**src/rtl/sb_spi_bus_master_if.sv**
```systemverilog
// sb_spi_bus_master_if
//   Groups the byte-stream handshake and the SB register bus of the
//   iCE40 SB_SPI primitive into one bundle.
//   master modport: the bus-master side (consumes TX bytes, produces RX
//                   strobes, drives SB strobe/address/data).
//   slave modport : the opposite side (byte source plus SB primitive).
//   Signals:
//     tx_valid/tx_ready/tx_data/tx_last : byte stream into the master
//     rx_valid/rx_data                  : one-cycle RX strobe out
//     sb_stb/sb_rw/sb_adr/sb_dat_o      : to SBSTBI/SBRWI/SBADRI/SBDATI
//     sb_dat_i/sb_ack                   : from SBDATO/SBACKO
interface sb_spi_bus_master_if;
  logic       tx_valid;
  logic       tx_ready;
  logic [7:0] tx_data;
  logic       tx_last;
  logic       rx_valid;
  logic [7:0] rx_data;
  logic       sb_stb;
  logic       sb_rw;
  logic [7:0] sb_adr;
  logic [7:0] sb_dat_o;
  logic [7:0] sb_dat_i;
  logic       sb_ack;

  modport master (
    input  tx_valid, tx_data, tx_last, sb_dat_i, sb_ack,
    output tx_ready, rx_valid, rx_data, sb_stb, sb_rw, sb_adr, sb_dat_o
  );

  modport slave (
    output tx_valid, tx_data, tx_last, sb_dat_i, sb_ack,
    input  tx_ready, rx_valid, rx_data, sb_stb, sb_rw, sb_adr, sb_dat_o
  );
endinterface

```
**src/rtl/sb_spi_bus_master.sv**
```systemverilog
// sb_spi_bus_master
//   Drives the SB register interface of the iCE40 hard SPI primitive:
//   initialises CR1/CR2/BR, then for every streamed byte asserts CS,
//   polls TRDY, writes TXDR, polls RRDY, reads RXDR and optionally
//   releases CS. Every SB access is followed by one cycle of sb_stb low.
//   Ports:
//     clk   : system clock (also the primitive's SBCLKI)
//     reset : synchronous, active-high
//     bus   : sb_spi_bus_master_if.master (byte stream + SB bus)
//     busy  : high from init until the FSM rests in IDLE
//     error : sticky ack-timeout flag (0 unless the timeout is built in)
//   Optional feature macro: SB_SPI_BUS_MASTER_TIMEOUT_EN enables an ack
//   watchdog of TIMEOUT_CYCLES cycles.
module sb_spi_bus_master #(
`ifdef SB_SPI_BUS_MASTER_TIMEOUT_EN
  parameter int         TIMEOUT_CYCLES = 1023,
`endif
  parameter logic [3:0] BUS_ADDR74 = 4'b0000,
  parameter logic [7:0] CR1_VAL    = 8'h80,
  parameter logic [7:0] CR2_VAL    = 8'hC0,
  parameter logic [7:0] BR_VAL     = 8'h05,
  parameter logic [3:0] CS_MASK    = 4'b1110
) (
  input  logic                       clk,
  input  logic                       reset,
  sb_spi_bus_master_if.master        bus,
  output logic                       busy,
  output logic                       error
);

  typedef enum logic [3:0] {
    INIT_CR1, INIT_CR2, INIT_BR, IDLE, CS_ON,
    POLL_TRDY, WR_TX, POLL_RRDY, RD_RX, CS_OFF
  } state_t;

  state_t     state_r, state_n;
  logic       stb_r, stb_n, rw_r, rw_n;
  logic [7:0] adr_r, adr_n, dat_r, dat_n;
  logic       rx_valid_r, rx_valid_n;
  logic [7:0] rx_data_r, rx_data_n;
  logic [7:0] byte_r, byte_n;
  logic       last_r, last_n, cs_r, cs_n;
  logic       error_r, error_n;
  logic       tx_ready_r, busy_r;
  logic       tmo_hit_s;
  logic [3:0] acc_lo_s;
  logic       acc_rw_s;
  logic [7:0] acc_dat_s;

`ifdef SB_SPI_BUS_MASTER_TIMEOUT_EN
  localparam logic [9:0] TMO_LIMIT = 10'(TIMEOUT_CYCLES);
  logic [9:0] tmo_cnt_r;

  // Ack watchdog: counts cycles the strobe waits without an ack.
  always_ff @(posedge clk) begin
    if (reset) begin
      tmo_cnt_r <= 10'd0;
    end else if (stb_r && !bus.sb_ack) begin
      tmo_cnt_r <= tmo_cnt_r + 10'd1;
    end else begin
      tmo_cnt_r <= 10'd0;
    end
  end

  assign tmo_hit_s = stb_r && !bus.sb_ack && (tmo_cnt_r == TMO_LIMIT);
`else
  assign tmo_hit_s = 1'b0;
`endif

  // Per-state SB access descriptor (address low nibble, direction, data).
  always_comb begin
    acc_lo_s  = 4'h0;
    acc_rw_s  = 1'b0;
    acc_dat_s = 8'h00;
    case (state_r)
      INIT_CR1:  begin acc_lo_s = 4'h9; acc_rw_s = 1'b1; acc_dat_s = CR1_VAL;          end
      INIT_CR2:  begin acc_lo_s = 4'hA; acc_rw_s = 1'b1; acc_dat_s = CR2_VAL;          end
      INIT_BR:   begin acc_lo_s = 4'hB; acc_rw_s = 1'b1; acc_dat_s = BR_VAL;           end
      CS_ON:     begin acc_lo_s = 4'hF; acc_rw_s = 1'b1; acc_dat_s = {4'h0, CS_MASK};  end
      POLL_TRDY: begin acc_lo_s = 4'hC; acc_rw_s = 1'b0; acc_dat_s = 8'h00;            end
      WR_TX:     begin acc_lo_s = 4'hD; acc_rw_s = 1'b1; acc_dat_s = byte_r;           end
      POLL_RRDY: begin acc_lo_s = 4'hC; acc_rw_s = 1'b0; acc_dat_s = 8'h00;            end
      RD_RX:     begin acc_lo_s = 4'hE; acc_rw_s = 1'b0; acc_dat_s = 8'h00;            end
      CS_OFF:    begin acc_lo_s = 4'hF; acc_rw_s = 1'b1; acc_dat_s = 8'h0F;            end
      default:   begin acc_lo_s = 4'h0; acc_rw_s = 1'b0; acc_dat_s = 8'h00;            end
    endcase
  end

  // Next-state and next-output logic. An access state first spends one
  // cycle with sb_stb low (the inter-access gap), then raises the strobe
  // and holds it until ack; on ack the strobe drops and the state moves.
  always_comb begin
    state_n    = state_r;
    stb_n      = stb_r;
    rw_n       = rw_r;
    adr_n      = adr_r;
    dat_n      = dat_r;
    rx_valid_n = 1'b0;
    rx_data_n  = rx_data_r;
    byte_n     = byte_r;
    last_n     = last_r;
    cs_n       = cs_r;
    error_n    = error_r;
    if (state_r == IDLE) begin
      if (bus.tx_valid) begin
        byte_n  = bus.tx_data;
        last_n  = bus.tx_last;
        // CS is still asserted from an unfinished frame: skip the CSR write.
        state_n = cs_r ? POLL_TRDY : CS_ON;
      end else begin
        state_n = IDLE;
      end
    end else if (!stb_r) begin
      stb_n = 1'b1;
      rw_n  = acc_rw_s;
      adr_n = {BUS_ADDR74, acc_lo_s};
      dat_n = acc_dat_s;
    end else if (bus.sb_ack) begin
      stb_n = 1'b0;
      case (state_r)
        INIT_CR1:  state_n = INIT_CR2;
        INIT_CR2:  state_n = INIT_BR;
        INIT_BR:   state_n = IDLE;
        CS_ON:     begin state_n = POLL_TRDY; cs_n = 1'b1; end
        POLL_TRDY: state_n = bus.sb_dat_i[4] ? WR_TX : POLL_TRDY;
        WR_TX:     state_n = POLL_RRDY;
        POLL_RRDY: state_n = bus.sb_dat_i[3] ? RD_RX : POLL_RRDY;
        RD_RX: begin
          rx_valid_n = 1'b1;
          rx_data_n  = bus.sb_dat_i;
          state_n    = last_r ? CS_OFF : IDLE;
        end
        CS_OFF:    begin state_n = IDLE; cs_n = 1'b0; end
        default:   state_n = IDLE;
      endcase
    end else if (tmo_hit_s) begin
      // Abandon the access and the byte; the primitive's CS is treated as
      // released so the next byte starts a fresh frame.
      stb_n   = 1'b0;
      error_n = 1'b1;
      cs_n    = 1'b0;
      state_n = IDLE;
    end else begin
      stb_n = 1'b1;
    end
  end

  // State and registered outputs.
  always_ff @(posedge clk) begin
    if (reset) begin
      state_r    <= INIT_CR1;
      stb_r      <= 1'b0;
      rw_r       <= 1'b0;
      adr_r      <= 8'h00;
      dat_r      <= 8'h00;
      rx_valid_r <= 1'b0;
      rx_data_r  <= 8'h00;
      byte_r     <= 8'h00;
      last_r     <= 1'b0;
      cs_r       <= 1'b0;
      error_r    <= 1'b0;
      tx_ready_r <= 1'b0;
      busy_r     <= 1'b1;
    end else begin
      state_r    <= state_n;
      stb_r      <= stb_n;
      rw_r       <= rw_n;
      adr_r      <= adr_n;
      dat_r      <= dat_n;
      rx_valid_r <= rx_valid_n;
      rx_data_r  <= rx_data_n;
      byte_r     <= byte_n;
      last_r     <= last_n;
      cs_r       <= cs_n;
      error_r    <= error_n;
      tx_ready_r <= (state_n == IDLE);
      busy_r     <= (state_n != IDLE);
    end
  end

  assign bus.sb_stb   = stb_r;
  assign bus.sb_rw    = rw_r;
  assign bus.sb_adr   = adr_r;
  assign bus.sb_dat_o = dat_r;
  assign bus.rx_valid = rx_valid_r;
  assign bus.rx_data  = rx_data_r;
  assign bus.tx_ready = tx_ready_r;
  assign busy         = busy_r;
  assign error        = error_r;

endmodule

```
**src/flat_wrapper.sv**
```systemverilog
// flat-port wrapper written by rule: the top's interface ports become plain ports
module sb_spi_bus_master_flat 
#(

  parameter logic [3:0] BUS_ADDR74 = 4'b0000,
  parameter logic [7:0] CR1_VAL    = 8'h80,
  parameter logic [7:0] CR2_VAL    = 8'hC0,
  parameter logic [7:0] BR_VAL     = 8'h05,
  parameter logic [3:0] CS_MASK    = 4'b1110
)
  (clk, reset, busy, error, bus_tx_valid, bus_tx_data, bus_tx_last, bus_sb_dat_i, bus_sb_ack, bus_tx_ready, bus_rx_valid, bus_rx_data, bus_sb_stb, bus_sb_rw, bus_sb_adr, bus_sb_dat_o);
  sb_spi_bus_master_if bus_i ();
  input  logic clk;
  input  logic reset;
  output logic busy;
  output logic error;
  input wire logic [$bits(bus_i.tx_valid)-1:0] bus_tx_valid;
  input wire logic [$bits(bus_i.tx_data)-1:0] bus_tx_data;
  input wire logic [$bits(bus_i.tx_last)-1:0] bus_tx_last;
  input wire logic [$bits(bus_i.sb_dat_i)-1:0] bus_sb_dat_i;
  input wire logic [$bits(bus_i.sb_ack)-1:0] bus_sb_ack;
  output wire logic [$bits(bus_i.tx_ready)-1:0] bus_tx_ready;
  output wire logic [$bits(bus_i.rx_valid)-1:0] bus_rx_valid;
  output wire logic [$bits(bus_i.rx_data)-1:0] bus_rx_data;
  output wire logic [$bits(bus_i.sb_stb)-1:0] bus_sb_stb;
  output wire logic [$bits(bus_i.sb_rw)-1:0] bus_sb_rw;
  output wire logic [$bits(bus_i.sb_adr)-1:0] bus_sb_adr;
  output wire logic [$bits(bus_i.sb_dat_o)-1:0] bus_sb_dat_o;
  assign bus_i.tx_valid = bus_tx_valid;
  assign bus_i.tx_data = bus_tx_data;
  assign bus_i.tx_last = bus_tx_last;
  assign bus_i.sb_dat_i = bus_sb_dat_i;
  assign bus_i.sb_ack = bus_sb_ack;
  assign bus_tx_ready = bus_i.tx_ready;
  assign bus_rx_valid = bus_i.rx_valid;
  assign bus_rx_data = bus_i.rx_data;
  assign bus_sb_stb = bus_i.sb_stb;
  assign bus_sb_rw = bus_i.sb_rw;
  assign bus_sb_adr = bus_i.sb_adr;
  assign bus_sb_dat_o = bus_i.sb_dat_o;
  sb_spi_bus_master #(.BUS_ADDR74(BUS_ADDR74), .CR1_VAL(CR1_VAL), .CR2_VAL(CR2_VAL), .BR_VAL(BR_VAL), .CS_MASK(CS_MASK)) u_core (.clk(clk), .reset(reset), .bus(bus_i), .busy(busy), .error(error));
endmodule
```
**config.mk**
```make
export PLATFORM = asap7
export DESIGN_NAME = sb_spi_bus_master_flat
export DESIGN_NICKNAME = d
export VERILOG_FILES = /design/src/rtl/sb_spi_bus_master_if.sv /design/src/rtl/sb_spi_bus_master.sv /design/src/flat_wrapper.sv
export SDC_FILE = /design/constraint.sdc
export NUM_CORES = 1
export LEC_CHECK = 0
export BUFFER_PORTS_ARGS = -buffer_cell BUFx2_ASAP7_75t_R
export CORE_MARGIN = 1.5
export CORE_UTILIZATION = 25
export CORNER = BC
export DETAILED_ROUTE_END_ITERATION = 10
export PLACE_DENSITY = 0.44
export SLEW_MARGIN = 20
export SYNTH_ARGS = -nofsm -noshare
export SYNTH_HDL_FRONTEND = slang
export SYNTH_SLANG_ARGS = --single-unit
```
**constraint.sdc**
```tcl
# times in ps, capacitances in fF
create_clock -name clk -period 240 [get_ports clk]
set_clock_uncertainty 10 [all_clocks]
set_input_delay 12 -clock clk [delete_from_list [all_inputs] [get_ports clk]]
set_output_delay 12 -clock clk [all_outputs]
set_load 0.5 [all_outputs]
```
# Word-level counts from Yosys, hierarchy flattened
# Index checks and enable logic that the tools add are counted.
# W data, S select, Z words.
# classes
n_eq_ne	11
n_reduce_logical	10
mux	17
bitwise_logic	3
# ops
cell	n
$pmux W4 S7	2
$pmux W8 S6	1
$mux W4	6
$eq A4 B3 Y1 const B	4
$eq A4 B2 Y1 const B	3
$eq A4 B4 Y1 const B	2
$reduce_and A4 Y1	2
$mux W1	6
$reduce_or A6 Y1	1
$eq A4 B1 Y1 const B	1
$logic_not A4 Y1	1
$ne A4 B2 Y1 const B	1
$reduce_and A2 Y1	2
$reduce_or A2 Y1	2
$reduce_or A4 Y1	1
$not A1 Y1	3
$mux W2	1
$pmux W1 S2	1
$reduce_bool A2 Y1	1
# totals
word_cells	53
ff_bits	39
out_inout_bits	30

# Longest topological paths before layout
# Gate-level depths: netlist of run 1.
# depth
word_depth	6
mapped_depth	7

# Worst setup path after synthesis of run 1
# No wires, ideal clock.
# synth_timing
path_type	flip-flop to flip-flop
from	register u_core.state_r[0]
to	register u_core.rx_data_r[6], in the netlist u_core.bus.rx_data[6]
slack_ps	47.2
arrival_time_ps	167.6
synth_period_minus_slack_ps	192.8
setup_ps	15.2
path_stages_with_launch	8
path_cell_list	DFFHQNx1 > BUFx2 > INVx2 > OR5x1 > BUFx3 > BUFx3 > NAND2x1 > OA211x2
# synth_via
elab_chain_cells	3
word_cells_on_any_way	4
# synth_lines
item	line	text
start, declared	sb_spi_bus_master.sv:36	state_t state_r, state_n;
start signal, assigned	sb_spi_bus_master.sv:165	state_r <= state_n;
$eq A4 B2 Y1	sb_spi_bus_master.sv:104	if (state_r == IDLE) begin
$not A1 Y1 (no source line)	--	
$reduce_and A4 Y1 (no source line) (*)	--	
end signal, assigned	sb_spi_bus_master.sv:171	rx_data_r <= rx_data_n;
end, declared	sb_spi_bus_master.sv:40	logic [7:0] rx_data_r, rx_data_n;
# Every way passes the cells marked *; elsewhere a longest branch is shown, timed or not.
# A chain may end at the register's enable or synchronous reset.

# Final worst setup path of run 1
# layout_timing
from	register u_core.state_r[1]
to	register u_core.adr_r[2], in the netlist u_core.bus.sb_adr[2]
# layout_via
elab_chain_cells	3
word_cells_on_any_way	15
# layout_lines
item	line	text
$eq A4 B3 Y1 (tied with other cells)	sb_spi_bus_master.sv:75	case (state_r)
$reduce_or A2 Y1 (no source line) or $not A1 Y1 (tied branches)	--	
$pmux W4 S7 or $reduce_and A2 Y1 (tied branches)	--	
end signal, assigned	sb_spi_bus_master.sv:168	adr_r <= adr_n;
end, declared	sb_spi_bus_master.sv:38	logic [7:0] adr_r, adr_n, dat_r, dat_n;
# Several ways; a longest one is shown, not always the timed one.

==> flow_summary.ini, run 1 <==
[run_status]
status = completed

[setup_path]
cpMostUsedCell = BUFx3
crit_buf_inv = 2
slowest_stage = DFFHQNx1
path_class = register to register
path_delay_family = simple AND/OR/NAND/NOR gates
cpPeakStageDelay_ps = 56
cp.arrival_ps = 238
cp-end-kind = register
start_kind = register
cp_max_fo = 9
crit_required_ps = 269
crit_chain = BUFx3 -> OR4x1 -> NAND2x1 -> BUFx3 -> AOI211x1

[floorplan]
io_pins = 51
num_rows = 38
die_w_um = 13.64
start_util_pct = 26.05
dieArea_sq_um = 185.9
core-area_sq_um = 108.6
fp.dieH_um = 13.64

[sta]
final_max_slew_viol_count = 0
fmax_ghz = 4.769
finalSetupTns_ps = 0
setup_violations = 0
timing.final.crit_share_pct = 87.37
period_minus_slack_ps = 209.7
relSlewSlack_pct = 78.39
hold_viol_final = 0
worstMarginPinSlew_ps = 69.17
grt_setup_unrepaired = false

[routing]
route.antenna.remaining_nets = 0
drt-total-wl_um = 657
via_per_inst = 5.880
drt-initial-drc-count = 74
drc_errors = 0
wire_per_inst_um = 1.711
dr_total_vias = 2258
drtPass1Iterations = 2

[clock_network]
root_buffer = BUFx2
clk_latency_ps = 40
clkSlewWorstSetupHoldPaths_ps = 30
cts.sinks = 39
cts_max_level = 2
clock_path_buffers = 2
cts_buffers = 5
cts_resized = 0
cts_setup_buffers = 0
cts_tree = built

[synthesis]
ys_seq_area_share_pct = 40.21
yosysTopAreaCell = DFFHQNx1
synth_top_area_share_pct = 40.21
ys.flop_type = DFFHQNx1
synth_area_leaders = DFFHQNx1 40%, OA211x2 10%, NAND2x1 9.0%, INVx1 4.9%, BUFx2 4.1%
ys_async_sr_fraction_pct = 0
synth.avg_cell_area_sq_um = 0.1268
ys_warn_count = 1
syn_area_sq_um = 28.29
synth.distinct_cells = 31
syn_inst = 223
ys_ff_latch = 39

[cells_and_area]
regArea_sq_um = 11.37
final_cell_mix = 89 x BUFx2, 39 x DFFHQNx1, 32 x INVx1, 29 x NAND2x1, 25 x OA211x2
area_growth_pct = 30.98
num-nets-final = 328
multi_input_area_sq_um = 13.50
fill_cells = 574
final_common_cell = BUFx2
drive_gt1_share_pct = 48.38
antenna_cells = 0

[power]
p_comb_share_pct = 15.4
power_density_nw_per_um2 = 14470
vdd_drop_max_uv = 3502
switching_share_pct = 25.07
p_int_mw = 0.4015
p_sw_mw = 0.1344
p_leak_nw = 22.06
seq_power_share_pct = 48.8
power.total_mw = 0.5359
p_clk_share_pct = 35.8

[job]
maxCapViolCount = 0

[global_route]
grt_usage_pct = 4.360
grt_first_pass_wirelength_mm = 1.036
grt_max_degree = 23
grt_overflow_total = 0
grt_pass1_vias = 2129

[placement]
hpwlAfterDp_um = 477.5
io_buffers = 45
place_congestion = 0.5457

[min_path]
hp-class = primary input to register
-- cells by family (layout without fill, tap and decap cells) --
family	Yosys count	after routing	synth area share (%)
DFF	39	39	40.21
and+or+nand+nor	66	66	21.55
AOI/OAI and AO/OA	60	60	26.19
other	1	5	0.1546
buffers and inverters	57	138	11.91
-- path summary, 6_finish.rpt --
kind                               start                endpoint  slack (ps)  cells after the start
setup / recovery       u_core.state_r[1]    u_core.bus.sb_adr[2]          30                      5
hold reg to reg   u_core.bus.sb_dat_o[6]  u_core.bus.sb_dat_o[6]          31                      1
setup reg to reg       u_core.state_r[1]    u_core.bus.sb_adr[2]          30                      5
hold / removal           bus_sb_dat_i[6]   u_core.bus.rx_data[6]           2                      4
-- metal layers --
metal	routed length (um)	track usage, %	vias up
M1	-	-	908
M5	29	1.624	0
M7	0	0	-
M4	51	1.537	34
M6	0	0	0
M3	283	7.643	119
M2	293	10.59	1197
-- power by group through the flow --
stage	registers, mW	logic (mW)	clock network [mW]
4_1_cts	0.262	0.0829	0.195
6_report	0.262	0.0824	0.192
3_3_place_gp	0.271	0.0691	0
3_5_place_dp	0.271	0.0690	0
2_1_floorplan	0.269	0.0515	0
5_1_grt	0.262	0.0874	0.201
-- synthesized netlist by cell type, types with 3 or more instances --
cell type  number
BUFx3           6
BUFx2          16
AND2x2          3
DFFHQNx1       39
NOR2x1          6
OA21x2          6
AO21x1         11
NAND2x1        29
INVx1          32
AOI211x1        6
AOI21x1         3
AOI221x1        3
AND3x1          6
OA211x2        25
OR2x2           5
OR3x1          10
-- repair_timing --
action / in CTS / in global routing
hold buffers: 39 / 0
endpoints found under the hold margin: 32 / 0
endpoints found under the setup margin: 0 / 0
-- tightest hold or removal path, cell delays in order --
cell,delay [ps]
BUFx2,10
BUFx2,12
BUFx2,12
OA211x2,21
-- layout make-up --
| class | count | share of cell area, % |
|---|---|---|
| multi-input cells | 126 | 36.44 |
| flip-flops and latches | 39 | 30.70 |
| well taps | 76 | 5.982 |
| clock buffers | 8 | 2.794 |
| tie cells | 5 | 0.5903 |
| inverters | 34 | 4.132 |
| repair buffers | 96 | 19.36 |
-- sequential cells by signal (all words and copies together), names as in the netlist --
signal,count
u_core.bus.rx_valid,1
u_core.bus.sb_stb,1
u_core.byte_r,8
u_core.bus.rx_data,8
u_core.bus.sb_rw,1
u_core.bus.sb_adr,4
u_core.bus.tx_ready,1
u_core.cs_r,1
u_core.bus.sb_dat_o,8
u_core.last_r,1
u_core.busy,1
u_core.state_r,4
-- through the flow --
stage          util, %  std cells  hold WS, ps  worst slack [ps]  area, sq um
2_1_floorplan        -        227        13.08             47.19        28.46
3_3_place_gp     30.55        337        24.45             29.93        33.17
3_5_place_dp     30.55        337        24.52             27.18        33.17
4_1_cts          34.12        384        1.206             31.05        37.05
5_1_grt          34.12        384      0.07888             22.52        37.05
6_report         34.12        384        2.190             30.31        37.05
(Power assumes the default switching activity.)
==> run 2, diff against run 1 <==
--- a/config.mk
+++ b/config.mk
@@ -9,6 +9,7 @@
 export CORE_MARGIN = 1.5
 export CORE_UTILIZATION = 25
 export CORNER = BC
+export CTS_BUF_LIST = BUFx4_ASAP7_75t_R BUFx8_ASAP7_75t_R
 export DETAILED_ROUTE_END_ITERATION = 10
 export PLACE_DENSITY = 0.44
 export SLEW_MARGIN = 20
==> run 2 against run 1 <==
- sequential share of layout area about the same
- first-iteration DRC count decreased by 6.8%
- non-clock buffer count increased by 1
- clock power decreased by 7%
- critical path type unchanged
- highest routed layer unchanged
==> flow_summary.ini, run 2 (synthesized netlist as in run 1, its figures left out) <==
[power]
power.total_mw = 0.5220
power_density_nw_per_um2 = 14100
vdd_drop_max_uv = 3638
p_leak_nw = 22.00

[clock_network]
clock_path_buffers = 2
clk_latency_ps = 42
root_buffer = BUFx4
cts_max_level = 2
cts_tree = built
clkSlewWorstSetupHoldPaths_ps = 19
cts_buffers = 5
cts_resized = 0
cts.sinks = 39

[sta]
fmax_ghz = 4.833
finalSetupTns_ps = 0
relSlewSlack_pct = 78.40
timing.final.crit_share_pct = 86.21
final_max_slew_viol_count = 0
grt_setup_unrepaired = false
worstMarginPinSlew_ps = 69.12
setup_violations = 0
hold_viol_final = 0
period_minus_slack_ps = 206.9

[placement]
io_buffers = 45
hpwlAfterDp_um = 477.5
place_congestion = 0.5457
dp_cells = 337

[routing]
drt-total-wl_um = 653
drt-initial-drc-count = 69
wire_per_inst_um = 1.696
drtPass1Iterations = 3
drc_errors = 0
via_per_inst = 5.777
dr_total_vias = 2224
route.antenna.remaining_nets = 0

[floorplan]
die_w_um = 13.64
start_util_pct = 26.05
core-area_sq_um = 108.6
io_pins = 51
fp.dieH_um = 13.64
dieArea_sq_um = 185.9
num_rows = 38

[min_path]
hp-class = primary input to register
min_to = u_core.bus.rx_data[6]
min_delay_path_depth = 4
hp-start = bus_sb_dat_i[6]

[setup_path]
start_kind = register
cp_max_fo = 9
timing.rr.end = u_core.bus.sb_adr[1]
r2r-start = u_core.state_r[1]
reg2reg_slack_ps = 33
crit_required_ps = 271
rr_worst_depth = 5
cp.arrival_ps = 238
path_class = register to register
cp-end-kind = register

[cells_and_area]
drive_gt1_share_pct = 48.54
finalNonFillerCells = 385
final_cell_mix = 85 x BUFx2, 39 x DFFHQNx1, 32 x INVx1, 29 x NAND2x1, 25 x OA211x2
antenna_cells = 0
area_growth_pct = 30.93
num-nets-final = 329
final_common_cell = BUFx2

[global_route]
grt_overflow_total = 0
grt_first_pass_wirelength_mm = 1.035
grt_max_degree = 23
grt_pass1_vias = 2128
grt_usage_pct = 4.341

[run_status]
status = completed

[job]
maxCapViolCount = 0
-- run 2: routing by layer --
layer  GRT usage, %  up-vias  routed length, um
M5            1.557        0                 28
M1                -      910                  -
M3            7.725      101                286
M6                0        0                  0
M2            10.46     1185                291
M7                0        -                  0
M4            1.537       28                 47
-- run 2: worst max-delay path: stages, from the launching register on --
cell and delay [ps]:
DFFHQNx1 54, BUFx3 25, OR4x1 40, NAND2x1 36, BUFx3 25, AOI211x1 14
-- run 2: cell type report --
type | instances | area (sq um)
Clock buffer | 7 | 0.8602
Clock inverter | 1 | 0.08748
Fill cell | 575 | 71.56
Inverter | 34 | 1.531
Multi-Input combinational cell | 126 | 13.50
Sequential cell | 39 | 11.37
Tap cell | 76 | 2.216
Tie cell | 5 | 0.2187
Timing Repair Buffer | 97 | 7.246
-- run 2: repair_timing --
item	4_1_cts	5_1_grt
endpoints found under the hold margin	32	1
setup buffers	0	0
hold buffers	39	1
-- run 2: worst max path at each step --
stage	from	endpoint	slack [ps]	cells after the start
2_1_floorplan	u_core.state_r[0]	u_core.bus.rx_data[6]	47	7
3_3_place_gp	u_core.state_r[1]	u_core.bus.sb_adr[1]	30	5
3_5_place_dp	u_core.state_r[1]	u_core.bus.sb_rw	27	5
4_1_cts	u_core.state_r[1]	u_core.bus.sb_dat_o[2]	32	5
5_1_grt	u_core.state_r[1]	u_core.bus.sb_adr[1]	24	5
6_report	u_core.state_r[1]	u_core.bus.sb_adr[1]	33	5
-- run 2: metrics by stage --
stage | worst slack [ps] | instance area, sq um | util [%] | hold WS, ps
after global routing | 23.58 | 37.03 | 34.10 | 0.07046
after CTS | 32.23 | 36.96 | 34.04 | 0.3648
after global placement | 29.93 | 33.17 | 30.55 | 24.45
final | 33.09 | 37.03 | 34.10 | 0.9392
after floorplan | 47.19 | 28.46 | - | 13.08
after detailed placement | 27.18 | 33.17 | 30.55 | 24.52
-- run 2: power breakdown --
| part | leakage [nW] | switching, mW | internal, mW |
|---|---|---|---|
| clock network | 0.750 | 0.0876 | 0.0899 |
| logic | 14.9 | 0.0388 | 0.0437 |
| registers | 6.33 | 0.00713 | 0.255 |
| total | 22.0 | 0.134 | 0.388 |
==> run 3, diff against run 2 <==
--- a/config.mk
+++ b/config.mk
@@ -7,11 +7,12 @@
 export LEC_CHECK = 0
 export BUFFER_PORTS_ARGS = -buffer_cell BUFx2_ASAP7_75t_R
 export CORE_MARGIN = 1.5
-export CORE_UTILIZATION = 25
+export CORE_UTILIZATION = 50
 export CORNER = BC
 export CTS_BUF_LIST = BUFx4_ASAP7_75t_R BUFx8_ASAP7_75t_R
 export DETAILED_ROUTE_END_ITERATION = 10
-export PLACE_DENSITY = 0.44
+export PLACE_DENSITY = 0.75
+export SKIP_CTS_REPAIR_TIMING = 1
 export SLEW_MARGIN = 20
 export SYNTH_ARGS = -nofsm -noshare
 export SYNTH_HDL_FRONTEND = slang
==> run 3 against run 2 <==
- die area down 40%
- critical path type unchanged
- sequential cell count is the same
- non-clock buffer count down 2
- routed wire length decreased by 11%
- global-route usage grew 1.7 points
- clock power down 16%
- utilization grew 32 points
- critical path depth grew 1
- register-to-register slack improved by 4 ps
- power is 5.4% lower
- setup slack better by 3.7 ps
==> flow_summary.ini, run 3 (synthesized netlist as in run 1, its figures left out) <==
[cells_and_area]
area_growth_pct = 27.84
final_cell_mix = 84 x BUFx2, 39 x DFFHQNx1, 32 x INVx1, 29 x NAND2x1, 25 x OA211x2
drive_gt1_share_pct = 48.21
post-route-util_pct = 66.08
antenna_cells = 0
fill_cells = 297
num-nets-final = 327
final_common_cell = BUFx2

[sta]
setup_violations = 0
final_max_slew_viol_count = 0
hold_viol_final = 0
fmax_ghz = 4.920
worstMarginPinSlew_ps = 66.92
period_minus_slack_ps = 203.2
timing.final.crit_share_pct = 84.68
relSlewSlack_pct = 79.09
grt_setup_unrepaired = false
finalSetupTns_ps = 0

[routing]
drtPass1Iterations = 4
dr_total_vias = 2233
drc_errors = 0
drt-initial-drc-count = 37
route.antenna.remaining_nets = 0
wire_per_inst_um = 1.609
drt-total-wl_um = 581
via_per_inst = 6.186

[setup_path]
cp_max_fo = 10
crit_chain = BUFx3 -> NAND2x1 -> OR5x1 -> BUFx3 -> NAND2x1 -> OA211x2
reg2reg_slack_ps = 37
cp-end-kind = register
crit_required_ps = 266
cp.arrival_ps = 229
slowest_stage = DFFHQNx1
path_class = register to register
cpPeakStageDelay_ps = 52
start_kind = register

[clock_network]
cts.sinks = 39
cts_max_level = 2
root_buffer = BUFx4
clock_path_buffers = 2
clkSlewWorstSetupHoldPaths_ps = 19
cts_tree = built
clk_latency_ps = 42
cts_buffers = 5

[power]
vdd_drop_max_uv = 3529
power_density_nw_per_um2 = 13650
power.total_mw = 0.4937
p_leak_nw = 21.84

[run_status]
status = completed

[floorplan]
die_w_um = 10.52
start_util_pct = 51.69
dieArea_sq_um = 110.7
io_pins = 51
core-area_sq_um = 54.72
fp.dieH_um = 10.52
num_rows = 27

[placement]
io_buffers = 45
hpwlAfterDp_um = 407.5
place_congestion = 0.5148

[min_path]
hp-class = primary input to register

[global_route]
grt_overflow_total = 0
grt_max_degree = 23
grt_pass1_vias = 1870
grt_usage_pct = 6.050
grt_first_pass_wirelength_um = 865

[job]
maxCapViolCount = 0
[run 3: changes by cell type in the layout (fill, tap and decap cells not counted), sizes merged]
cell / change
BUF: -3
INV: +1
[run 3: metrics by stage]
stage / instance area (sq um) / setup WS [ps] / hold WS [ps] / std cells
2_1_floorplan: 28.46 / 47.19 / 13.08 / 227
3_3_place_gp: 32.56 / 36.39 / 24.42 / 314
3_5_place_dp: 32.56 / 35.83 / 24.49 / 314
4_1_cts: 33.32 / 39.05 / -22.15 / 322
5_1_grt: 36.16 / 31.43 / 0.9277 / 361
6_report: 36.16 / 36.76 / 1.733 / 361
[run 3: layer usage]
layer | vias to the layer above | routed length, um | GRT usage [%]
M1 | 906 | - | -
M2 | 1143 | 222 | 13.80
M3 | 147 | 274 | 10.77
M4 | 37 | 52 | 2.264
M5 | 0 | 31 | 2.870
M6 | 0 | 0 | 0
M7 | - | 0 | 0
[run 3: path summary, 6_finish.rpt]
kind,endpoint,depth (start not counted),start
setup / recovery,u_core.bus.rx_data[1],6,u_core.state_r[1]
hold / removal,u_core.bus.rx_data[5],4,bus_sb_dat_i[5]
setup reg to reg,u_core.bus.rx_data[1],6,u_core.state_r[1]
hold reg to reg,u_core.bus.sb_dat_o[6],1,u_core.bus.sb_dat_o[6]
[run 3: layout make-up]
type	count	area, sq um	share of cell area (%)
tap	54	1.575	4.355
sequential	39	11.37	31.45
inverter	34	1.531	4.234
tie	5	0.2187	0.6048
timing repair buffer	95	7.203	19.92
clock buffer	6	0.6124	1.694
clock inverter	2	0.1458	0.4032
multi-input combinational	126	13.50	37.34
[run 3: critical path: cells and delay by family, from the launching register on]
| kind | cells | cell delay (ps) |
|---|---|---|
| buffers and inverters | 2 | 46 |
| DFF | 1 | 52 |
| AOI/OAI and AO/OA | 1 | 20 |
| and+or+nand+nor | 3 | 65 |
[run 3: power breakdown]
| group | switching, mW | leakage (nW) | internal, mW | total [mW] |
|---|---|---|---|---|
| Combinational | 0.0384 | 15.0 | 0.0445 | 0.0829 |
| Clock | 0.0852 | 0.554 | 0.0638 | 0.149 |
| Sequential | 0.00679 | 6.33 | 0.255 | 0.262 |
| Total | 0.130 | 21.8 | 0.363 | 0.494 |
